[src/rtl/conv3d_tap_accumulator.sv]
// ---------------------------------------------------------------------------
// conv3d_tap_accumulator
//
// Purpose:
//   Last stage of the 3D-conv datapath. It sums TAPS signed tap products per
//   output voxel, starting from a per-voxel bias. The finished sum is rounded
//   half toward +inf, arithmetically shifted right by SHIFT and saturated to
//   DATA_W bits. The result is then held in a one-entry output register with
//   a last-voxel flag. The next voxel can accumulate while the previous result
//   waits for the consumer. Only the final tap of a voxel stalls, because it
//   needs the output register to be free.
//
// Parameters:
//   DATA_W   width of prod_data, bias_data, output_data (signed)
//   ACC_W    accumulator width, >= DATA_W + clog2(TAPS+1)
//   TAPS     products per voxel (>= 2)
//   OUT_VOL  voxels per output volume (period of last_out)
//   SHIFT    arithmetic right shift of the final sum (0 = none)
//
// Ports:
//   clk          in   1       clock, rising edge
//   rst_n        in   1       asynchronous reset, active low
//   valid_in     in   1       prod_data (and bias_data on tap 0) valid
//   ready_in     out  1       a tap can be accepted this cycle
//   prod_data    in   DATA_W  signed tap product
//   bias_data    in   DATA_W  signed bias, sampled on tap 0 only
//   valid_out    out  1       output_data holds a finished voxel
//   ready_out    in   1       downstream accepts the output this cycle
//   output_data  out  DATA_W  rounded, shifted, saturated voxel result
//   last_out     out  1       result is voxel OUT_VOL-1 of the volume
//   sat_flag     out  1       sticky: some result saturated since reset
//
// Operating states (implicit in tap_cnt / valid_out):
//   state     | meaning
//   ACC       | accumulating, output register empty
//   ACC+FULL  | accumulating, result held for downstream
//   STALL     | final tap waiting, result still held (ready_in low)
// ---------------------------------------------------------------------------
module conv3d_tap_accumulator #(
  parameter int DATA_W  = 32,
  parameter int ACC_W   = 48,
  parameter int TAPS    = 315,
  parameter int OUT_VOL = 64,
  parameter int SHIFT   = 16
) (
  input  logic              clk,
  input  logic              rst_n,
  input  logic              valid_in,
  output logic              ready_in,
  input  logic [DATA_W-1:0] prod_data,
  input  logic [DATA_W-1:0] bias_data,
  output logic              valid_out,
  input  logic              ready_out,
  output logic [DATA_W-1:0] output_data,
  output logic              last_out,
  output logic              sat_flag
);

  localparam int TAP_W = (TAPS > 1) ? $clog2(TAPS) : 1;
  localparam int VOX_W = (OUT_VOL > 1) ? $clog2(OUT_VOL) : 1;
  localparam int EXT_W = ACC_W - DATA_W;

  localparam logic [TAP_W-1:0] TAP_LAST = TAP_W'(TAPS - 1);
  localparam logic [VOX_W-1:0] VOX_LAST = VOX_W'(OUT_VOL - 1);

  // Rounding is done one bit wider than the accumulator, so adding half an
  // LSB to a near-full-scale sum cannot wrap. The shift form yields 0 when
  // SHIFT is 0, which avoids a negative shift amount.
  localparam logic signed [ACC_W:0] RND_ADD =
    ((ACC_W + 1)'(1) << SHIFT) >> 1;

  localparam logic signed [ACC_W:0] SAT_MAX =
    {{(EXT_W + 2){1'b0}}, {(DATA_W - 1){1'b1}}};
  localparam logic signed [ACC_W:0] SAT_MIN =
    {{(EXT_W + 2){1'b1}}, {(DATA_W - 1){1'b0}}};

  logic [TAP_W-1:0]        tap_cnt;
  logic [VOX_W-1:0]        vox_cnt;
  logic signed [ACC_W-1:0] acc;

  logic                    last_tap;
  logic                    first_tap;
  logic                    accept;
  logic                    load;
  logic                    drain;

  logic signed [ACC_W-1:0] prod_ext;
  logic signed [ACC_W-1:0] bias_ext;
  logic signed [ACC_W-1:0] sum_next;
  logic signed [ACC_W:0]   sum_wide;
  logic signed [ACC_W:0]   sum_rnd;
  logic signed [ACC_W:0]   sum_shr;
  logic                    sat_hi;
  logic                    sat_lo;
  logic [DATA_W-1:0]       result;

  // -------------------------------------------------------------------------
  // Handshake
  // -------------------------------------------------------------------------
  assign last_tap  = (tap_cnt == TAP_LAST);
  assign first_tap = (tap_cnt == '0);

  // Only the final tap needs the output register. Earlier taps keep flowing
  // while a result is held.
  assign ready_in = !(last_tap && valid_out && !ready_out);
  assign accept   = valid_in && ready_in;
  assign load     = accept && last_tap;
  assign drain    = valid_out && ready_out;

  // -------------------------------------------------------------------------
  // Accumulate, round, shift, saturate
  // -------------------------------------------------------------------------
  assign prod_ext = {{EXT_W{prod_data[DATA_W-1]}}, prod_data};
  assign bias_ext = {{EXT_W{bias_data[DATA_W-1]}}, bias_data};

  // On tap 0 the sum starts from the bias rather than from the stale acc.
  // For that reason the register needs no clear between voxels.
  assign sum_next = first_tap ? (bias_ext + prod_ext) : (acc + prod_ext);

  assign sum_wide = {sum_next[ACC_W-1], sum_next};
  assign sum_rnd  = sum_wide + RND_ADD;
  assign sum_shr  = sum_rnd >>> SHIFT;

  assign sat_hi = (sum_shr > SAT_MAX);
  assign sat_lo = (sum_shr < SAT_MIN);

  always_comb begin
    result = sum_shr[DATA_W-1:0];
    if (sat_hi) begin
      result = SAT_MAX[DATA_W-1:0];
    end else if (sat_lo) begin
      result = SAT_MIN[DATA_W-1:0];
    end
  end

  // -------------------------------------------------------------------------
  // Tap counter and accumulator
  // -------------------------------------------------------------------------
  always_ff @(posedge clk or negedge rst_n) begin
    if (!rst_n) begin
      tap_cnt <= '0;
      acc     <= '0;
    end else if (accept) begin
      acc <= sum_next;
      if (last_tap) begin
        tap_cnt <= '0;
      end else begin
        tap_cnt <= tap_cnt + TAP_W'(1);
      end
    end
  end

  // -------------------------------------------------------------------------
  // Output register and volume position
  // -------------------------------------------------------------------------
  // A load in the same cycle as a drain replaces the departing result, and
  // valid_out stays high. While a result is held and not drained, nothing
  // here changes, so output_data and last_out are stable.
  always_ff @(posedge clk or negedge rst_n) begin
    if (!rst_n) begin
      valid_out   <= 1'b0;
      output_data <= '0;
      last_out    <= 1'b0;
      vox_cnt     <= '0;
      sat_flag    <= 1'b0;
    end else begin
      if (load) begin
        valid_out   <= 1'b1;
        output_data <= result;
        last_out    <= (vox_cnt == VOX_LAST);
        if (vox_cnt == VOX_LAST) begin
          vox_cnt <= '0;
        end else begin
          vox_cnt <= vox_cnt + VOX_W'(1);
        end
        if (sat_hi || sat_lo) begin
          sat_flag <= 1'b1;
        end
      end else if (drain) begin
        valid_out <= 1'b0;
      end
    end
  end

endmodule

[config.mk]
export PLATFORM = asap7
export DESIGN_NAME = conv3d_tap_accumulator
export DESIGN_NICKNAME = d
export VERILOG_FILES = /design/src/rtl/conv3d_tap_accumulator.sv
export SDC_FILE = /design/constraint.sdc
export NUM_CORES = 1
export LEC_CHECK = 0
export BUFFER_PORTS_ARGS = -buffer_cell BUFx4_ASAP7_75t_R
export CORE_MARGIN = 1
export CORE_UTILIZATION = 30
export CORNER = TC
export DETAILED_ROUTE_END_ITERATION = 8
export PLACE_DENSITY_LB_ADDON = 0.3
export SYNTH_ARGS = -nofsm -noshare
export SYNTH_HDL_FRONTEND = slang
export SYNTH_SLANG_ARGS = --single-unit
[constraint.sdc]
# times in ps, capacitances in fF
create_clock -name clk -period 1646 [get_ports clk]
set_clock_uncertainty 15 [all_clocks]
set_input_delay 246.9 -clock clk [delete_from_list [all_inputs] [get_ports clk]]
set_output_delay 246.9 -clock clk [all_outputs]
set_load 1 [all_outputs]
---- After elaboration in Yosys (flattened, before gate mapping) ----
Cells that the tools add are included.
W data, S select, Z words.
word-level totals
  output and inout port bits .............. 36
  register bits after elaboration ......... 98
  logic and storage cells ................. 34
  input port bits ......................... 68
cells by class
  reductions and logical operators ........ 11
  order comparisons ....................... 2
  muxes and demuxes ....................... 7
  add/subtract/negate cells ............... 5
  equal/unequal tests ..................... 2
operators with widths
  operator                  number
  $mux W32                  2
  $add A48 B17 Y49 const B  1
  $add A48 B32 Y48          1
  $mux W48                  1
  $add A32 B32 Y33          1
  $gt A33 B32 Y1 const B    1
  $lt A33 B32 Y1 const B    1
  $add A9 B1 Y9 const B     1
  $eq A9 B9 Y1 const B      1
  $logic_not A9 Y1          1
  $mux W9                   1
  $add A6 B1 Y6 const B     1
  $eq A6 B6 Y1 const B      1
  $mux W6                   1
  $logic_and A1 B1 Y1       5
  $logic_not A1 Y1          2
  $mux W1                   2
  $reduce_and A2 Y1         1
  $reduce_bool A2 Y1        1
  $logic_or A1 B1 Y1        1

---- Logic depth before layout (Yosys ltp) ----
Gate-level depths: netlist (run 1).
  depth after elaboration ................. 7
  depth in mapped cells ................... 19
  depth with buffers taken out ............ 17

---- Least setup slack after synthesis (run 1) ----
No wires, ideal clock.
  path type ............................... input-to-reg
  from .................................... input prod_data[2]
  to ...................................... register output_data[27]
  buffers on the path ..................... 2
  arrival time ............................ 913.7 ps
  slack ................................... 688.8 ps
  library setup time ...................... 28.5 ps
  stages on the path ...................... 19
  data required time ...................... 1602.5 ps
  path through ............................ BUFx6f AO222x2 OA211x2 AO22x2 OA211x2 AO21x1 AOI21x1 INVx1 AO21x1 FAx1 AND3x1 AO21x1 OR3x1 OR3x1 OR5x1 OR5x1 AND2x4 BUFx6f AOI22x1
between the ends
  word-level cells in the longest chain between the ends .. 6
  elaborated cells on any way between the ends .. 8
  those cells by class .................... add/sub: 3; order compare: 2; mux: 3
ends and longest elaborated chain
  item                                                         RTL line  source
  start, declared                                              50        input logic [DATA_W-1:0] prod_data,
  $add A48 B32 Y48 / $add A32 B32 Y33 (equally long branches)  118       assign sum_next = first_tap ? (bias_ext + prod_ext) : (acc + prod_ext);
  $mux W48 *                                                   118
  $add A48 B17 Y49 *                                           121       assign sum_rnd = sum_wide + RND_ADD;
  $lt A33 B32 Y1                                               125       assign sat_lo = (sum_shr < SAT_MIN);
  $mux W32                                                     131       end else if (sat_lo) begin
  $mux W32 *                                                   129       if (sat_hi) begin
  end signal, assigned                                         169       output_data <= result;
  end, declared                                                54        output logic [DATA_W-1:0] output_data,
Mark *: on every way between the ends. The rest lies on a longest branch, timed or not.
A chain may end at the register's enable or synchronous reset.

---- Worst setup path in the final report (run 1) ----
  from .................................... input prod_data[1]
  to ...................................... register output_data[11]
Same word-level chain as after synthesis.

==> results.json, run 1 <==
{
  "postLayoutSetupSlackWorst_ps": 664,
  "maxSlewHeadroom": 0.280,
  "fraction_of_layout_instances_using_a_drive_strength_above_1": 0.412,
  "avgSynthCellArea_um2": 0.123,
  "initialDrtViolationCount": 394,
  "worstPathBufferInverterCount": 2,
  "swShare": 0.450,
  "die_width_um": 27.1,
  "outcome": "complete, no violations",
  "clock_tree_from_tritoncts": "done",
  "postSynth.asyncResetShare": 1.00,
  "ir_drop_uv": 822,
  "synth.ff_latch_count": 98,
  "antenna_cells_inserted": 0,
  "pwr-share-clk": 0.078,
  "numCtsBuffers": 9,
  "worst-endpoint-required_ps": 1667,
  "timing.reg2reg.worst_path_depth": 15,
  "place_worst_setup_slack_ps": 611,
  "grt-ovfl-total": 0,
  "setup-violations-final": 0,
  "globalRouteTotalUtil": 0.0811,
  "fp-row-count": 92,
  "ios": 104,
  "path_common_cell": "AO21x1",
  "arrival_ps": 1002,
  "cts_post_setup_buffers_inserted": 0,
  "drv.max_cap_violation_count": 0,
  "pwr-share-seq": 0.218,
  "number_of_global_route_vias_before_repair": 13600,
  "cts-resized-gates": 0,
  "slowest_stage_cell_crit_path": "FAx1",
  "drt-vias-per-instance": 8.10,
  "utilization": 0.331,
  "rsz0062_at_grt": "no",
  "port_buffers": 103,
  "slew_viol_final": 0,
  "total_via_count_in_the_routed_design": 15000,
  "cpPeakStageDelay_ps": 77,
  "cts-root-buf": "BUFx8",
  "clockBufferDepth": 2,
  "leakage_nw": 155,
  "gp_congestion": 0.585,
  "critical_path_capture_point": "output_data[11]",
  "detailed_place_hpwl_mm": 4.04,
  "fp.dieArea_um2": 734,
  "die_h_um": 27.1,
  "ys_warn_count": 1,
  "critPathKind": "in -> reg",
  "area_delta_synth_final_pct": 8.86,
  "grt_pass1_wl_mm": 7.53,
  "critical_path.startpoint": "prod_data[1]",
  "cts.sinks": 98,
  "synthesis.area_um2": 189,
  "critical_path_cell_sequence": "BUFx4, AO222x2, OA211x2, AO22x2, OA211x2, AO21x1, AOI21x1, INVx1, AO21x1, FAx1, AND3x1, AO21x1, OR3x1, OR3x1, OR5x1, OR5x1, AND2x4, AOI22x1",
  "cts-htree-levels": 3,
  "critical_path.endpoint_type": "register",
  "antenna_left": 0,
  "grt_start_max_net_pins": 51,
  "tightest_slew_ps": 230,
  "synth-seq-area-share": 0.197,
  "power.internal_mw": 0.357,
  "insertion_delay_ps": 60,
  "post_cts_hold_buffer_count": 0,
  "synth.lib_cells_used.distinct": 42,
  "power_density_nw_per_um2": 3160,
  "fin_crit_ps": 982,
  "p_switching_mw": 0.292,
  "worst_path_dominant_cell_family": "compound AO/OA/AOI/OAI gates",
  "reg2reg_to": "output_data[11]",
  "start_util": 0.304,
  "dr.pass1.iters": 4,
  "setup_total_negative_slack_ps": 0,
  "gate_count_after_technology_mapping": 1534,
  "route.detailed.wl_per_inst_um": 2.73,
  "dr_wl_m3_mm": 2.55,
  "regToRegSetupSlack_ps": 777,
  "synth-main-ff-cell": "DFFASRHQNx1",
  "worst_hold_path_type": "reg -> reg",
  "critPathLaunchType": "input pin",
  "combinationalPowerShare": 0.704,
  "reg2reg_from": "tap_cnt[0]",
  "path_clk_slew_ps": 21,
  "fmaxAchievable_mhz": 1020,
  "highest_net_fanout_along_the_worst_path": 24,
  "hold_violations": 0,
  "route.m4.wl_um": 353,
  "route.detailed.drc": 0,
  "drt-m2-wl_mm": 2.00,
  "path_depth": 18,
  "floorplan.core_area_um2": 622,
  "finalNetCount": 1735,
  "route.final.wire_length_mm": 5.06,
  "timing.final.crit_share": 0.596
}
[logic make-up (layout without fill, tap and decap cells)]
family                   count (synthesis)  count (layout)  synth area share
AO/OA/AOI/OAI                          466             466             0.302
XOR/XNOR                               157             157             0.133
adder cells (fa/ha/maj)                 29              29            0.0213
buffers and inverters                  210             248            0.0632
flip-flops                              98              98             0.197
other                                    1              98          0.000231
AND/OR/NAND/NOR                        573             573             0.283
[synth_stat cells (25+ instances only)]
library cell,instances,area share
AND2x2,170,0.079
AND3x1,58,0.027
AND4x1,52,0.028
AO21x1,118,0.055
AO221x1,32,0.025
AO32x1,26,0.016
AOI21x1,31,0.019
AOI22x1,25,0.019
BUFx2,84,0.032
DFFASRHQNx1,98,0.20
INVx1,123,0.028
MAJx2,26,0.018
NAND2x1,89,0.041
NOR2x1,40,0.019
OA211x2,37,0.023
OA21x2,75,0.041
OAI21x1,37,0.023
OR2x2,52,0.024
OR3x1,49,0.023
XNOR2x2,97,0.082
XOR2x2,60,0.051
[power groups by stage]
stage                     clock network (mW)  registers [mW]  logic, mW
after global placement                     0           0.143      0.452
after floorplan                            0           0.123      0.413
final                                 0.0503           0.142      0.457
after global routing                  0.0535           0.144      0.475
after detailed placement                   0           0.143      0.455
after CTS                             0.0514           0.141      0.456
[state kept, by name, indices dropped and copies added (netlist names)]
register	count
sat_flag	1
acc	48
valid_out	1
output_data	32
last_out	1
tap_cnt	9
vox_cnt	6
[metal layers]
metal  share of wire  GRT usage
M7                 0          0
M6                 0          0
M5             0.030     0.0181
M4             0.070     0.0188
M3              0.50      0.172
M2              0.40      0.184
[through the flow]
| stage | hold WS [ps] | instance area (µm²) | instances | power [mW] |
|---|---|---|---|---|
| 2_1_floorplan | 38.8 | 193 | 1631 | 0.535 |
| 3_3_place_gp | 42.3 | 203 | 1837 | 0.595 |
| 3_5_place_dp | 42.4 | 203 | 1837 | 0.598 |
| 4_1_cts | 42.0 | 206 | 1853 | 0.649 |
| 5_1_grt | 43.6 | 206 | 1853 | 0.673 |
| 6_report | 41.5 | 206 | 1853 | 0.649 |
[how the worst min path moves through the flow]
stage | depth (start not counted) | slack, ps | end | start
final | 1 | 42 | output_data[4] | output_data[4]
after CTS | 1 | 42 | output_data[27] | output_data[27]
after detailed placement | 1 | 42 | output_data[4] | output_data[4]
after global routing | 1 | 44 | output_data[24] | output_data[24]
after floorplan | 1 | 39 | sat_flag | sat_flag
after global placement | 1 | 42 | output_data[4] | output_data[4]
[worst reg2reg max path, stage by stage (launching register included)]
cell	delay, ps
DFFASRHQNx1	80
AND4x1	58
AND5x1	96
NAND2x1	18
BUFx3	58
OR3x1	66
OR2x2	26
AND4x1	17
AO31x2	22
AO221x1	45
AO211x2	39
OR4x1	78
OR5x1	79
OR5x1	69
AND2x4	50
AOI22x1	31
[layout by cell type (no fill, tap or decap), types with 58 or more instances in the layout]
cell / netlist / final
AND2x2: 170 / 170
OA21x2: 75 / 75
XOR2x2: 60 / 60
NAND2x1: 89 / 89
XNOR2x2: 97 / 97
DFFASRHQNx1: 98 / 98
AO21x1: 118 / 118
BUFx4: 0 / 103
INVx1: 123 / 123
AND3x1: 58 / 58
TIEHIx1: 1 / 98
[cell type report]
cell class | count | area (µm²)
clock buffer | 10 | 1.65
clock inverter | 6 | 1.02
fill | 2960 | 417
timing repair buffer | 109 | 11.0
sequential | 98 | 37.1
multi-input combinational | 1225 | 140
tie | 98 | 4.29
inverter | 123 | 5.38
tap | 184 | 5.37
(Power assumes the default switching activity.)
==> run 2, diff against run 1 <==
- clock period: 1646 -> 960 ps (I/O delays scaled with it)
==> results.json, run 2 (same netlist as run 1, synthesis figures left out) <==
{
  "outcome": "complete, no violations",
  "grt_start_max_net_pins": 53,
  "leakage_nw": 156,
  "cts.sinks": 98,
  "arrival_ps": 883,
  "fp-row-count": 92,
  "number_of_global_route_vias_before_repair": 13400,
  "reg2reg_from": "tap_cnt[0]",
  "insertion_delay_ps": 61,
  "ios": 104,
  "route.detailed.wl_per_inst_um": 2.73,
  "port_buffers": 103,
  "cts-resized-gates": 0,
  "cts_post_setup_buffers_inserted": 0,
  "critPathLaunchType": "input pin",
  "power_density_nw_per_um2": 5400,
  "slew_viol_final": 0,
  "path_clk_slew_ps": 20,
  "total_via_count_in_the_routed_design": 15200,
  "largestRegisters": "acc: 48 flops, output_data: 32 flops, tap_cnt: 9 flops",
  "numCtsBuffers": 9,
  "drt-vias-per-instance": 8.19,
  "stdcell_count": 1857,
  "setup_total_negative_slack_ps": 0,
  "multiInputGateArea_um2": 140,
  "tightest_slew_ps": 227,
  "start_util": 0.304,
  "report.power.total_mw": 1.11,
  "fmaxAchievable_mhz": 1160,
  "hold-worst-slack_ps": 41.3,
  "fillerInstances": 2946,
  "detailed_place_hpwl_mm": 4.06,
  "drv.max_cap_violation_count": 0,
  "timing.final.crit_share": 0.897,
  "worst-endpoint-required_ps": 982,
  "clock_tree_from_tritoncts": "done",
  "critical_path.startpoint": "prod_data[2]",
  "initialDrtViolationCount": 374,
  "launch_point_of_the_worst_hold_path": "output_data[18]",
  "grt_pass1_wl_mm": 7.51,
  "leading_cell_type_in_the_layout_fill_and_taps_excluded": "AND2x2",
  "clockBufferDepth": 2,
  "rsz0062_at_grt": "no",
  "maxSlewHeadroom": 0.291,
  "globalRouteTotalUtil": 0.0809,
  "finalNetCount": 1739,
  "max_flop_register": "acc",
  "worst_hold_path_type": "reg -> reg",
  "dp_cells": 1841,
  "layout_common_cells": "170 x AND2x2, 123 x INVx1, 118 x AO21x1",
  "floorplan.core_area_um2": 622,
  "cts-root-buf": "BUFx8",
  "setup-violations-final": 0,
  "fp.dieArea_um2": 734,
  "antenna_left": 0,
  "post_cts_hold_buffer_count": 0,
  "drt-m2-wl_mm": 1.97,
  "utilization": 0.331,
  "route.m4.wl_um": 376,
  "antenna_cells_inserted": 0,
  "ir_drop_uv": 1440,
  "critical_path.endpoint_type": "register",
  "gp_congestion": 0.587,
  "cts-htree-levels": 3,
  "highest_net_fanout_along_the_worst_path": 24,
  "regArea_um2": 37.1,
  "grt-ovfl-total": 0,
  "area_delta_synth_final_pct": 9.13,
  "largest_reg_flops": 48,
  "route.detailed.drc": 0,
  "die_h_um": 27.1,
  "dr_wl_m3_mm": 2.59,
  "fraction_of_layout_instances_using_a_drive_strength_above_1": 0.413,
  "dr.pass1.iters": 4,
  "die_width_um": 27.1,
  "hold_violations": 0,
  "critPathKind": "in -> reg",
  "fin_crit_ps": 861,
  "route.final.wire_length_mm": 5.07
}
## run 2: cell count changes in the layout (fill, tap and decap cells not counted), sizes merged
cell  delta
BUF      +4
## run 2: where the power goes
group | total (mW) | switching, mW | internal (mW)
clock | 0.0878 | 0.0486 | 0.0392
combinational | 0.784 | 0.384 | 0.400
sequential | 0.242 | 0.0668 | 0.175
## run 2: per-stage QoR
step	setup slack (ps)	cell area (µm²)
4_1_cts	107	206
6_report	98.5	206
3_3_place_gp	53.7	203
2_1_floorplan	106	193
3_5_place_dp	46.7	203
5_1_grt	83.1	206
## run 2: path summary, 6_finish.rpt
kind	slack (ps)	endpoint	cells past startpoint
worst max-delay path	99	output_data[11]	18
worst min-delay path	41	output_data[18]	1
worst max register to register	167	output_data[26]	14
worst min register to register	41	output_data[18]	1
max in group asynchronous	689	output_data[23]	2
min in group asynchronous	80	acc[5]	1
## run 2: final cells by class
type | count | share of cell area
multi-input combinational | 1225 | 0.678
timing repair buffer | 113 | 0.0555
clock buffer | 10 | 0.00848
clock inverter | 6 | 0.00488
tie | 98 | 0.0208
sequential | 98 | 0.180
tap | 184 | 0.0260
inverter | 123 | 0.0261
## run 2: layer usage
metal,vias up,track usage,share of wire
M4,107,0.0167,0.074
M1,5652,-,-
M3,791,0.171,0.51
M6,0,0,0
M2,8656,0.186,0.39
M5,0,0.0170,0.026
M7,-,0,0
## run 2: worst max-delay path, stage by stage
cell and delay, ps:
BUFx4 30, AO222x2 42, OA211x2 43, AO22x2 35, OA211x2 43, AO21x1 44, AOI21x1 27, INVx1 12
AO21x1 31, FAx1 77, AND3x1 22, AO21x1 36, OR3x1 52, OR3x1 39, OR5x1 54, OR5x1 66
AND2x4 50, AOI22x1 24
==> run 3, diff against run 2 <==
- CORE_UTILIZATION: 30 -> 45
==> results.json, run 3 (same netlist as run 1, synthesis figures left out) <==
{
  "outcome": "complete, no violations",
  "cts_post_setup_buffers_inserted": 0,
  "largestRegisters": "acc: 48 flops, output_data: 32 flops, tap_cnt: 9 flops",
  "max_flop_register": "acc",
  "dpl_cell_area_um2": 202,
  "largest_reg_flops": 48,
  "critical_path_cell_sequence": "BUFx4, AO222x2, OA211x2, AO22x2, OA211x2, AO21x1, AOI21x1, INVx1, AO21x1, FAx1, AND3x1, AO21x1, OR3x1, OR3x1, OR5x1, OR5x1, AND2x4, AOI22x1",
  "slowest_stage_cell_crit_path": "FAx1",
  "arrival_ps": 879,
  "path_common_cell": "AO21x1",
  "critPathKind": "in -> reg",
  "floorplan.core_area_um2": 414,
  "dr.pass1.iters": 4,
  "fraction_of_layout_instances_using_a_drive_strength_above_1": 0.413,
  "highest_net_fanout_along_the_worst_path": 24,
  "hold-worst-slack_ps": 37.4,
  "clock_tree_from_tritoncts": "done",
  "setup-violations-final": 0,
  "fmaxAchievable_mhz": 1180,
  "post_cts_hold_buffer_count": 0,
  "dp_cells": 1807,
  "insertion_delay_ps": 74,
  "postLayoutSetupSlackWorst_ps": 113,
  "initialDrtViolationCount": 377,
  "leakage_nw": 155,
  "gp_congestion": 0.603,
  "timing.final.crit_share": 0.882,
  "cts-root-buf": "BUFx4",
  "die_width_um": 22.5,
  "total_via_count_in_the_routed_design": 15200,
  "die_h_um": 22.5,
  "fp.dieArea_um2": 506,
  "critical_path.endpoint_type": "register",
  "grt_start_max_net_pins": 57,
  "fin_crit_ps": 847,
  "area_delta_synth_final_pct": 8.06,
  "antenna_cells_inserted": 0,
  "worst_path_dominant_cell_family": "compound AO/OA/AOI/OAI gates",
  "drv.max_cap_violation_count": 0,
  "numCtsBuffers": 9,
  "grt-ovfl-total": 0,
  "ios": 104,
  "detailed_place_hpwl_mm": 3.76,
  "hold_violations": 0,
  "report.power.total_mw": 1.10,
  "cts-resized-gates": 0,
  "cts.sinks": 98,
  "place_worst_setup_slack_ps": 53.3,
  "cpPeakStageDelay_ps": 75,
  "maxSlewHeadroom": 0.302,
  "power_density_nw_per_um2": 5380,
  "fp-row-count": 75,
  "worst-endpoint-required_ps": 992,
  "cts-htree-levels": 3,
  "globalRouteTotalUtil": 0.110,
  "slew_viol_final": 0,
  "finalNetCount": 1739,
  "route.detailed.drc": 0,
  "route.final.wire_length_mm": 4.73,
  "rsz0062_at_grt": "no",
  "number_of_global_route_vias_before_repair": 13400,
  "clockBufferDepth": 2,
  "port_buffers": 103,
  "worstPathBufferInverterCount": 2,
  "stdcell_count": 1823,
  "layout_common_cells": "170 x AND2x2, 123 x INVx1, 118 x AO21x1",
  "worst_hold_path_type": "reg -> reg",
  "route.detailed.wl_per_inst_um": 2.60,
  "start_util": 0.456,
  "fin_area_um2": 204,
  "ir_drop_uv": 1650,
  "utilization": 0.493,
  "antenna_left": 0,
  "leading_cell_type_in_the_layout_fill_and_taps_excluded": "AND2x2",
  "critPathLaunchType": "input pin",
  "tightest_slew_ps": 223,
  "drt-vias-per-instance": 8.34,
  "setup_total_negative_slack_ps": 0,
  "path_clk_slew_ps": 34,
  "grt_pass1_wl_mm": 7.11
}
-- run 3: cell types whose count changed in the layout (fill, tap and decap cells not counted), sizes merged --
cell and change:
CKINVDC -2, INV +2
-- run 3: power by group --
| part | leakage (nW) | switching (mW) | total, mW | internal, mW |
|---|---|---|---|---|
| Sequential | 18.5 | 0.0667 | 0.241 | 0.174 |
| Clock | 2.23 | 0.0496 | 0.0746 | 0.0250 |
| Combinational | 135 | 0.382 | 0.783 | 0.400 |
-- run 3: path summary, 6_finish.rpt --
check / from / slack (ps) / endpoint / cells after the start
hold reg to reg: vox_cnt[5] / 37 / last_out / 1
hold / removal: vox_cnt[5] / 37 / last_out / 1
setup / recovery: prod_data[2] / 113 / output_data[4] / 18
setup reg to reg: tap_cnt[0] / 130 / output_data[4] / 15
min in group asynchronous: rst_n / 75 / output_data[31] / 1
max in group asynchronous: rst_n / 710 / acc[8] / 2
-- run 3: worst reg2reg max path, stage by stage, from the launching register on --
cell and delay [ps]:
DFFASRHQNx1 84, AND4x1 38, AND5x1 69, AND2x2 90
AND3x1 45, AND2x2 21, OR4x1 36, OR4x1 42
AO221x1 48, AO211x2 40, OR4x1 37, BUFx3 32
OR5x1 63, OR5x1 69, AND2x4 49, AOI22x1 29
-- run 3: routing by layer --
metal | track usage | up-vias | wire [µm]
M1 | - | 5652 | -
M2 | 0.254 | 8610 | 1790
M3 | 0.239 | 847 | 2460
M4 | 0.0177 | 101 | 386
M5 | 0.0180 | 0 | 96
M6 | 0 | 0 | 0
M7 | 0 | - | 0
-- run 3: cell type report --
type	instances	area, µm²
fill	2221	210
multi-input combinational	1225	140
sequential	98	37.1
timing repair buffer	113	11.4
inverter	123	5.38
tap	150	4.37
tie	98	4.29
clock buffer	10	1.09
clock inverter	6	0.700
